`config.mk`:
```
export PLATFORM = asap7
export DESIGN_NAME = mult_div_unit_flat
export DESIGN_NICKNAME = d
export VERILOG_FILES = /design/src/rtl/mdu_pkg.sv /design/src/rtl/mult_div_unit_if.sv /design/src/rtl/mult_div_unit.sv /design/src/flat_wrapper.sv
export SDC_FILE = /design/constraint.sdc
export NUM_CORES = 1
export LEC_CHECK = 0
export ABC_CLOCK_PERIOD_IN_PS = 565
export BUFFER_PORTS_ARGS = -buffer_cell BUFx4_ASAP7_75t_R
export CAP_MARGIN = 20
export CORE_AREA = 1 1 28.8 29
export CORNER = BC
export DETAILED_ROUTE_END_ITERATION = 8
export DIE_AREA = 0 0 29.8 30
export PLACE_DENSITY = 0.66
export SKIP_CTS_REPAIR_TIMING = 1
export SLEW_MARGIN = 20
export SYNTH_ARGS = -nofsm -noshare
export SYNTH_HDL_FRONTEND = slang
export SYNTH_SLANG_ARGS = --single-unit
export TNS_END_PERCENT = 1
```
`constraint.sdc`:
```
# times in ps, capacitances in fF
create_clock -name clk -period 565 [get_ports clk]
set_clock_uncertainty 20 [all_clocks]
set_input_delay 56.5 -clock clk [delete_from_list [all_inputs] [get_ports clk]]
set_output_delay 56.5 -clock clk [all_outputs]
set_load 1 [all_outputs]
```
`src/rtl/mdu_pkg.sv`:
```
// Shared types and helpers for the HI/LO multiply/divide unit.
// The core decoder imports mdu_op_t to map funct codes onto unit operations.
package mdu_pkg;

  localparam int MDU_WIDTH = 32;

  typedef enum logic [1:0] {
    MDU_MULT  = 2'd0,
    MDU_MULTU = 2'd1,
    MDU_DIV   = 2'd2,
    MDU_DIVU  = 2'd3
  } mdu_op_t;

  typedef enum logic [1:0] {
    MDU_IDLE,
    MDU_CALC,
    MDU_FIX
  } mdu_state_t;

  localparam logic [MDU_WIDTH-1:0] MDU_DIV0_QUOT = '1;

  // Even encodings (MULT, DIV) are the signed flavours.
  function automatic logic op_is_signed(input mdu_op_t op);
    return ~op[0];
  endfunction

  function automatic logic op_is_div(input mdu_op_t op);
    return op[1];
  endfunction

  function automatic logic is_neg(input logic [MDU_WIDTH-1:0] v, input logic sgn);
    return sgn & v[MDU_WIDTH-1];
  endfunction

  function automatic logic [MDU_WIDTH-1:0] magnitude(input logic [MDU_WIDTH-1:0] v,
                                                     input logic sgn);
    return is_neg(v, sgn) ? -v : v;
  endfunction

endpackage

```
`src/rtl/mult_div_unit_if.sv`:
```
// Issue/result bundle between the execute stage (master) and the mult/div unit (slave).
interface mult_div_unit_if
  import mdu_pkg::*;
#(
  parameter int WIDTH = MDU_WIDTH
);
  logic             start;
  mdu_op_t          op;
  logic [WIDTH-1:0] rs;
  logic [WIDTH-1:0] rt;
  logic             mthi;
  logic             mtlo;
  logic             busy;
  logic             done;
  logic [WIDTH-1:0] hi;
  logic [WIDTH-1:0] lo;

  modport master (
    output start, op, rs, rt, mthi, mtlo,
    input  busy, done, hi, lo
  );

  modport slave (
    input  start, op, rs, rt, mthi, mtlo,
    output busy, done, hi, lo
  );
endinterface

```
`src/rtl/mult_div_unit.sv`:
```
// Iterative MIPS HI/LO unit: shift-add multiply and restoring divide on operand
// magnitudes, one bit per cycle, with the sign fixup applied in a final cycle.
module mult_div_unit
  import mdu_pkg::*;
#(
  parameter int WIDTH = MDU_WIDTH
) (
  input  logic             clk,
  input  logic             reset,
  mult_div_unit_if.slave   bus
);

  localparam int              CW   = $clog2(WIDTH);
  localparam logic [CW-1:0]   LAST = CW'(WIDTH - 1);

  mdu_state_t         state_q;
  mdu_op_t            op_q;
  logic [CW-1:0]      cnt_q;
  logic               neg_q;
  logic               rem_neg_q;
  logic               div0_q;
  logic [WIDTH-1:0]   opb_q;
  logic [2*WIDTH-1:0] prod_q;
  logic [WIDTH-1:0]   rem_q;
  logic [WIDTH-1:0]   hi_q;
  logic [WIDTH-1:0]   lo_q;
  logic               busy_q;
  logic               done_q;

  logic               sgn;
  logic [WIDTH:0]     mul_sum;
  logic [WIDTH:0]     div_shift;
  logic [WIDTH:0]     div_diff;
  logic               div_fits;
  logic [2*WIDTH-1:0] prod_fixed;
  logic [WIDTH-1:0]   quot_fixed;
  logic [WIDTH-1:0]   rem_fixed;

  // prod_q low half holds the multiplier (multiply) or dividend/quotient (divide).
  // Because the partial remainder stays below the divisor, bit WIDTH of the
  // difference is set exactly when the trial subtraction would go negative.
  always_comb begin
    sgn        = op_is_signed(bus.op);
    mul_sum    = {1'b0, prod_q[2*WIDTH-1:WIDTH]} + {1'b0, (prod_q[0] ? opb_q : {WIDTH{1'b0}})};
    div_shift  = {rem_q, prod_q[WIDTH-1]};
    div_diff   = div_shift - {1'b0, opb_q};
    div_fits   = ~div_diff[WIDTH];
    prod_fixed = neg_q ? -prod_q : prod_q;
    quot_fixed = div0_q ? MDU_DIV0_QUOT
                        : (neg_q ? -prod_q[WIDTH-1:0] : prod_q[WIDTH-1:0]);
    rem_fixed  = rem_neg_q ? -rem_q : rem_q;
  end

  // NOTE: all state below uses non-blocking assignments so every register
  // samples pre-edge values; blocking here would create ordering-dependent races.
  always_ff @(posedge clk or posedge reset) begin
    if (reset) begin
      state_q   <= MDU_IDLE;
      op_q      <= MDU_MULT;
      cnt_q     <= '0;
      neg_q     <= 1'b0;
      rem_neg_q <= 1'b0;
      div0_q    <= 1'b0;
      opb_q     <= '0;
      prod_q    <= '0;
      rem_q     <= '0;
      hi_q      <= '0;
      lo_q      <= '0;
      busy_q    <= 1'b0;
      done_q    <= 1'b0;
    end else begin
      done_q <= 1'b0;
      case (state_q)
        MDU_IDLE: begin
          if (bus.start) begin
            op_q      <= bus.op;
            neg_q     <= is_neg(bus.rs, sgn) ^ is_neg(bus.rt, sgn);
            rem_neg_q <= is_neg(bus.rs, sgn);
            div0_q    <= op_is_div(bus.op) && (bus.rt == '0);
            if (op_is_div(bus.op)) begin
              opb_q  <= magnitude(bus.rt, sgn);
              prod_q <= {{WIDTH{1'b0}}, magnitude(bus.rs, sgn)};
            end else begin
              opb_q  <= magnitude(bus.rs, sgn);
              prod_q <= {{WIDTH{1'b0}}, magnitude(bus.rt, sgn)};
            end
            rem_q   <= '0;
            cnt_q   <= '0;
            busy_q  <= 1'b1;
            state_q <= MDU_CALC;
          end else begin
            if (bus.mthi) hi_q <= bus.rs;
            if (bus.mtlo) lo_q <= bus.rs;
          end
        end

        MDU_CALC: begin
          if (op_is_div(op_q)) begin
            rem_q              <= div_fits ? div_diff[WIDTH-1:0] : div_shift[WIDTH-1:0];
            prod_q[WIDTH-1:0]  <= {prod_q[WIDTH-2:0], div_fits};
          end else begin
            prod_q <= {mul_sum, prod_q[WIDTH-1:1]};
          end
          if (cnt_q == LAST) state_q <= MDU_FIX;
          else               cnt_q   <= cnt_q + 1'b1;
        end

        MDU_FIX: begin
          // A zero divisor leaves the dividend magnitude as remainder, so hi = rs.
          if (op_is_div(op_q)) begin
            hi_q <= rem_fixed;
            lo_q <= quot_fixed;
          end else begin
            {hi_q, lo_q} <= prod_fixed;
          end
          done_q  <= 1'b1;
          busy_q  <= 1'b0;
          cnt_q   <= '0;
          state_q <= MDU_IDLE;
        end

        default: state_q <= MDU_IDLE;
      endcase
    end
  end

  assign bus.busy = busy_q;
  assign bus.done = done_q;
  assign bus.hi   = hi_q;
  assign bus.lo   = lo_q;

endmodule
```
`src/flat_wrapper.sv`:
```
// flat-port wrapper written by rule: the top's interface ports become plain ports
module mult_div_unit_flat import mdu_pkg::*;
#(
  parameter int WIDTH = MDU_WIDTH
)
  (clk, reset, bus_start, bus_op, bus_rs, bus_rt, bus_mthi, bus_mtlo, bus_busy, bus_done, bus_hi, bus_lo);
  mult_div_unit_if #(.WIDTH(WIDTH)) bus_i ();
  input  logic clk;
  input  logic reset;
  input wire logic [$bits(bus_i.start)-1:0] bus_start;
  input wire logic [$bits(bus_i.op)-1:0] bus_op;
  input wire logic [$bits(bus_i.rs)-1:0] bus_rs;
  input wire logic [$bits(bus_i.rt)-1:0] bus_rt;
  input wire logic [$bits(bus_i.mthi)-1:0] bus_mthi;
  input wire logic [$bits(bus_i.mtlo)-1:0] bus_mtlo;
  output wire logic [$bits(bus_i.busy)-1:0] bus_busy;
  output wire logic [$bits(bus_i.done)-1:0] bus_done;
  output wire logic [$bits(bus_i.hi)-1:0] bus_hi;
  output wire logic [$bits(bus_i.lo)-1:0] bus_lo;
  assign bus_i.start = bus_start;
  assign bus_i.op = bus_op;
  assign bus_i.rs = bus_rs;
  assign bus_i.rt = bus_rt;
  assign bus_i.mthi = bus_mthi;
  assign bus_i.mtlo = bus_mtlo;
  assign bus_busy = bus_i.busy;
  assign bus_done = bus_i.done;
  assign bus_hi = bus_i.hi;
  assign bus_lo = bus_i.lo;
  mult_div_unit #(.WIDTH(WIDTH)) u_core (.clk(clk), .reset(reset), .bus(bus_i));
endmodule
```
==> results of run 1 <==
-- flip-flops by register name, indices dropped and copies added (netlist names) --
name,flops
u_core.bus.busy,1
u_core.bus.done,1
u_core.bus.hi,32
u_core.bus.lo,32
u_core.cnt_q,5
u_core.div0_q,1
u_core.neg_q,1
u_core.op_q,1
u_core.opb_q,32
u_core.prod_q,64
u_core.rem_neg_q,1
u_core.rem_q,32
u_core.state_q,2
-- tightest hold or removal path, stage by stage --
cell and delay [ps]:
BUFx4 20, INVx1 6, AO32x1 16
-- power by group --
group	total, uW	switching, uW	internal [uW]
combinational	4190	1810	2370
clock	473	217	256
sequential	1440	491	945
-- layer usage --
layer	track usage, %	vias to the layer above
M5	1.530	0
M1	-	8264
M7	0	-
M3	21.99	1751
M2	24.99	13360
M6	0	0
M4	2.555	139
-- per-stage QoR --
| step | cell area, um2 | worst slack (ps) | total power, uW |
|---|---|---|---|
| 2_1_floorplan | 300.4 | 70.99 | 5060 |
| 4_1_cts | 315.5 | 135.9 | 6060 |
| 3_3_place_gp | 310.0 | 144.9 | 5553 |
| 6_report | 315.7 | 126.4 | 6096 |
| 5_1_grt | 315.7 | 120.6 | 6269 |
| 3_5_place_dp | 310.0 | 138.7 | 5581 |
-- layout make-up --
| cell class | count | area [um2] | area share [%] |
|---|---|---|---|
| multi-input cells | 1739 | 191.7 | 60.73 |
| flip-flops and latches | 205 | 77.71 | 24.61 |
| repair buffers | 162 | 16.15 | 5.116 |
| tie cells | 205 | 8.967 | 2.840 |
| inverters | 185 | 8.150 | 2.581 |
| well taps | 258 | 7.523 | 2.383 |
| clock buffers | 19 | 5.088 | 1.612 |
| clock inverters | 5 | 0.4082 | 0.1293 |
-- cells by family after synthesis --
| group | Yosys count | synth area share (%) |
|---|---|---|
| buffers and inverters | 375 | 7.534 |
| adders and majority gates | 37 | 1.716 |
| DFF | 205 | 26.66 |
| xor gates and xnor gates | 272 | 14.98 |
| and+or+nand+nor | 690 | 21.40 |
| other | 1 | 0.01501 |
| AOI/OAI and AO/OA | 740 | 27.69 |
-- worst paths after layout --
kind	start	to	slack, ps
setup / recovery	u_core.prod_q[31]	u_core.rem_q[28]	126
hold / removal	bus_rt[31]	u_core.div0_q	5
setup reg to reg	u_core.prod_q[31]	u_core.rem_q[28]	126
hold reg to reg	u_core.cnt_q[3]	u_core.cnt_q[3]	19
max in group asynchronous	reset	u_core.bus.hi[5]	380
min in group asynchronous	reset	u_core.bus.lo[29]	14
-- cell usage after synthesis, drive strengths merged --
cell	instances
AO21	283
XNOR2	228
DFFASRHQN	205
BUF	190
INV	185
AND2	133
OA21	129
NOR2	121
NAND2	120
AND3	93
OR3	91
OA211	88
OAI21	49
AO32	48
XOR2	44
AND4	43
OR2	41
MAJ	35
OAI22	34
AO221	32
OA22	29
OR4	20
AND5	16
AOI21	16
AOI211	12
AO22	9
OR5	6
NOR3	4
OA31	4
AO211	2
AOI221	2
AOI22	2
FA	2
NAND3	2
OA222	1
TIEHI	1
==> summary.md, run 1 <==
| Metric | Value |
|---|---|
| Final Max Tran Viols | `0` |
| Cells on worst reg2reg path | `12` |
| RSZ-0062 raised after global routing | `false` |
| Post-route minimum period | `438.6 ps` |
| Max frequency | `2280 MHz` |
| Remaining DRCs | `0` |
| Crit start category | `register` |
| Post-synthesis sequential area ratio | `26.66%` |
| N_diodes | `0` |
| Avg Inst Size Synth | `0.1256 um2` |
| RePlAce Congestion | `0.6208` |
| Most used cells in the layout excluding fill and tap cells | `AO21x1, XNOR2x2, DFFASRHQNx1, TIEHIx1, INVx1` |
| Chain of cells forming the critical path | `INVx1 > NOR2x1 > FAx1 > MAJx2 > OA211x2 > OA31x2 > AND4x1 > OAI21x1 > NAND3x1 > AND2x2 > OR3x1 > AO32x1` |
| Count of final setup violators | `0` |
| Inst Count DP | `2750` |
| Area grow syn2layout | `8.334%` |
| Critical path depth in cells | `12` |
| Worst Hold Class | `in -> reg` |
| M4 WL | `973 um` |
| DIE HEIGHT | `30 um` |
| Top post-synthesis cells by area | `DFFASRHQNx1, XNOR2x2, AO21x1` |
| Worst EP required | `592 ps` |
| Vias in the first global route | `19940` |
| Final antenna-violating net count | `0` |
| Share of the synthesized area in the top cell type | `26.66%` |
| Drt first pass iters | `4` |
| Wire per inst | `2.931 um` |
| Largest area contributor in the netlist | `DFFASRHQNx1` |
| Nets | `2585` |
| Worst-Skew Late Latency | `67 ps` |
| Total gr overflow | `0` |
| Final wirelength | `8142 um` |
| P_leak | `0.1855 uW` |
| Die X | `29.80 um` |
| TritonCTS clock tree | `built` |
| Vias per cell | `8.463` |
| Distinct cells, synth | `38` |
| Syn Inst Count | `2320` |
| Top Metal Used | `M5` |
| GRT Resource Usage Total | `10.53%` |
| DR iter-0 viols | `562` |
| Final Hold Fails | `0` |
| Slew HR | `32.60%` |
| Die area | `894.0 um2` |
| Slew at the pin with the worst max-slew slack | `215.7 ps` |
| PortBufs | `136` |
| Register bit total from synthesis | `205` |
| # rows | `103` |
| Root Driver | `BUFx8` |
| Core area | `771.9 um2` |
| CP max stage delay | `62 ps` |
| Slowest-stage cell, CP | `NAND3x1` |
| Clock Sinks | `205` |
| P per Cell Area | `19310 mW/mm2` |
| Non-Filler Instances | `2778` |
| CTS Buf Count | `14` |
| Post-DP HPWL | `6168 um` |
| CP top delay family | `simple AND/OR/NAND/NOR gates` |
| Util after Layout | `40.91%` |
| CP arrival | `466 ps` |
| Initial Util | `37.76%` |
| Share of cells above drive strength 1 | `36.51%` |
| Clock Path Buffers | `3` |
| WL M2 | `2969 um` |
| Peak VDD IR | `0.005138 V` |
| Commonest non-fill, non-tap cell in the layout | `AO21x1` |
| I/O Pins | `137` |
| Min Hold Slack | `4.901 ps` |
| Critical setup path kind | `reg -> reg` |
| Crit path capture type | `register` |
| Buf/Inv on CP | `1` |
| Status | `finished clean` |
| Period utilization | `77.62%` |
| Syn. warnings | `1` |
| Mapped cell area | `291.5 um2` |
| Setup TNS Final | `0 ps` |
| Max-Cap Viols | `0` |
| Vias after detailed routing | `23510` |
| Clk pin slew, worst setup/hold paths | `13 ps` |
| Crit Path Max Fanout | `21` |
| H-tree level count | `1` |
| Wire length on M3 | `4030 um` |
| Fillers | `3868` |
| Hold-critical path depth | `3` |
| Largest net degree at the start of global routing | `75` |
| First-pass GRT wire length | `11870 um` |
Power figures use the tool's default switching activity.
==> run 2: changes to the inputs <==
- ABC_CLOCK_PERIOD_IN_PS: 565 -> 420
- clock period: 565 -> 420 ps (I/O delays scaled with it)
==> run 2 against run 1 <==
Routed wire length up 2.3%; worst setup slack got worse by 110 ps; cell area increased by 2.5%; final cell count is 3.1% higher; clock-buffer cell count increased by 2; die area unchanged; largest power group unchanged; first-iteration DRC count shrank 13%; flip-flop and latch count did not move; via count up 2.0%.
==> summary.md, run 2 (synthesis gave the netlist of run 1 again) <==
| Metric | Value |
|---|---|
| Area of the multi-input gates | `191.8 um2 (was 191.7 um2)` |
| Reg2reg start | `u_core.prod_q[0] (was u_core.prod_q[31])` |
| CP arrival | `432 ps (was 466 ps)` |
| TritonCTS clock tree | `built (unchanged)` |
| Slew at the pin with the worst max-slew slack | `203.9 ps (was 215.7 ps)` |
| Die X | `29.80 um (unchanged)` |
| Drt first pass iters | `4 (unchanged)` |
| Vias per cell | `8.372 (was 8.463)` |
| Commonest non-fill, non-tap cell in the layout | `AO21x1 (unchanged)` |
| Share of cells above drive strength 1 | `38.68% (was 36.51%)` |
| RSZ-0062 raised after global routing | `false (unchanged)` |
| Inst Count DP | `2792 (was 2750)` |
| P_leak | `0.1923 uW (was 0.1855 uW)` |
| Setup TNS Final | `0 ps (unchanged)` |
| Final Hold Fails | `0 (unchanged)` |
| H-tree level count | `1 (unchanged)` |
| Period utilization | `96.49% (was 77.62%)` |
| I/O Pins | `137 (unchanged)` |
| End of the critical path | `u_core.prod_q[60] (was u_core.rem_q[28])` |
| Post-DP HPWL | `6402 um (was 6168 um)` |
| Clock Path Buffers | `3 (unchanged)` |
| Worst R2R End | `u_core.prod_q[60] (was u_core.rem_q[28])` |
| Worst EP required | `447 ps (was 592 ps)` |
| Biggest register | `u_core.prod_q (unchanged)` |
| Reg2reg setup slack | `15 ps (was 126 ps)` |
| Final antenna-violating net count | `0 (unchanged)` |
| Post-route minimum period | `405.3 ps (was 438.6 ps)` |
| Final wirelength | `8328 um (was 8142 um)` |
| PortBufs | `136 (unchanged)` |
| Count of final setup violators | `0 (unchanged)` |
| Max FFs per register | `64 (unchanged)` |
| Total gr overflow | `0 (unchanged)` |
| Setup crit start | `u_core.prod_q[0] (was u_core.prod_q[31])` |
| Critical setup path kind | `reg -> reg (unchanged)` |
| DIE HEIGHT | `30 um (unchanged)` |
| P per Cell Area | `25690 mW/mm2 (was 19310 mW/mm2)` |
| GRT Resource Usage Total | `10.78% (was 10.53%)` |
| Most used cells in the layout excluding fill and tap cells | `AO21x1, XNOR2x2, DFFASRHQNx1, TIEHIx1, INVx1 (unchanged)` |
| Clk pin slew, worst setup/hold paths | `13 ps (about the same)` |
| Crit start category | `register (unchanged)` |
| Crit path capture type | `register (unchanged)` |
| Non-Filler Instances | `2864 (was 2778)` |
| Vias after detailed routing | `23980 (was 23510)` |
| Clock Sinks | `205 (unchanged)` |
| Worst Hold Class | `in -> reg (unchanged)` |
| Peak VDD IR | `0.006561 V (was 0.005138 V)` |
| Final Max Tran Viols | `0 (unchanged)` |
| Core area | `771.9 um2 (unchanged)` |
| Initial Util | `37.76% (unchanged)` |
| Cells on worst reg2reg path | `12 (unchanged)` |
| Slew HR | `36.28% (was 32.60%)` |
| DR iter-0 viols | `491 (was 562)` |
| Fillers | `3778 (was 3868)` |
| First-pass GRT wire length | `12160 um (was 11870 um)` |
| Hold Crit Start | `bus_start (was bus_rt[31])` |
| # rows | `103 (unchanged)` |
| Largest net degree at the start of global routing | `83 (was 75)` |
| Remaining DRCs | `0 (unchanged)` |
| Max frequency | `2467 MHz (was 2280 MHz)` |
| Area grow syn2layout | `11.07% (was 8.334%)` |
| Max-Cap Viols | `0 (unchanged)` |
| Root Driver | `BUFx8 (unchanged)` |
| Status | `finished clean (unchanged)` |
| Vias in the first global route | `20430 (was 19940)` |
| Crit Path Max Fanout | `52 (was 21)` |
| Wire per inst | `2.908 um (was 2.931 um)` |
| Die area | `894.0 um2 (unchanged)` |
| CTS Buf Count | `14 (unchanged)` |
| Reg area | `77.71 um2 (unchanged)` |
| RePlAce Congestion | `0.6380 (was 0.6208)` |
| Worst-Skew Late Latency | `66 ps (was 67 ps)` |
| Nets | `2671 (was 2585)` |
| N_diodes | `0 (unchanged)` |
==> run 2: changes by cell type in the layout (fill, tap and decap cells not counted) <==
cell | before | now
BUFx16f | 12 | 13
NOR2x1 | 121 | 120
BUFx6f | 1 | 6
INVx3 | 4 | 0
NOR2x2 | 0 | 1
INVx4 | 1 | 2
BUFx2 | 5 | 48
BUFx3 | 21 | 58
CKINVDCx5p33 | 0 | 1
INVx1 | 182 | 181
INVx2 | 2 | 3
BUFx8 | 4 | 6
==> run 2: stage by stage <==
step	utilization, %	worst slack [ps]	hold slack [ps]	power [uW]	instance area (um2)
5_1_grt	41.94	14.73	0.1837	8552	323.7
3_3_place_gp	40.68	32.57	18.91	7548	314.0
2_1_floorplan	-	0.1018	17.30	6837	301.3
6_report	41.94	14.72	0.9196	8316	323.7
4_1_cts	41.45	37.09	-21.18	8257	320.0
3_5_place_dp	40.68	29.51	20.00	7595	314.0
==> run 2: critical path, cell delays in order, from the launching register on <==
cell         delay, ps
DFFASRHQNx1         47
BUFx3               20
BUFx6f              19
OAI21x1             33
AND4x1              32
AND5x1              31
AO221x1             25
OA21x2              21
AO221x1             22
AND2x2              17
AO21x1              15
XNOR2x2             26
OAI22x1             10
==> run 2: area by class of cell <==
cell class,instances,area share (%)
timing repair buffer,248,7.283
tap,258,2.324
multi-input combinational,1739,59.25
sequential,205,24.01
tie,205,2.770
clock buffer,21,1.680
clock inverter,3,0.1576
inverter,185,2.527
==> run 2: worst min-delay path by stage <==
stage / endpoint / slack, ps / cells past startpoint
3_3_place_gp: u_core.cnt_q[3] / 19 / 1
5_1_grt: u_core.bus.lo[3] / 0.2 / 4
4_1_cts: u_core.neg_q / -21 / 3
2_1_floorplan: u_core.bus.hi[0] / 17 / 1
3_5_place_dp: u_core.cnt_q[3] / 20 / 1
6_report: u_core.bus.busy / 0.9 / 4
==> run 2: report_power, final <==
group / internal (uW) / total (uW) / leakage [uW] / switching (uW)
clock network: 364 / 657 / 0.00557 / 292
logic: 3250 / 5840 / 0.163 / 2590
registers: 1270 / 1820 / 0.0237 / 554
total: 4880 / 8320 / 0.192 / 3440
==> run 2: metal layers <==
metal  up-vias  wire length (um)  GRT usage (%)
M7           -                 0              0
M6           0                 0              0
M5           0               225          2.119
M4         181               998          2.285
M3        1827              4101          22.35
M2       13530              3003          25.61
M1        8436                 -              -
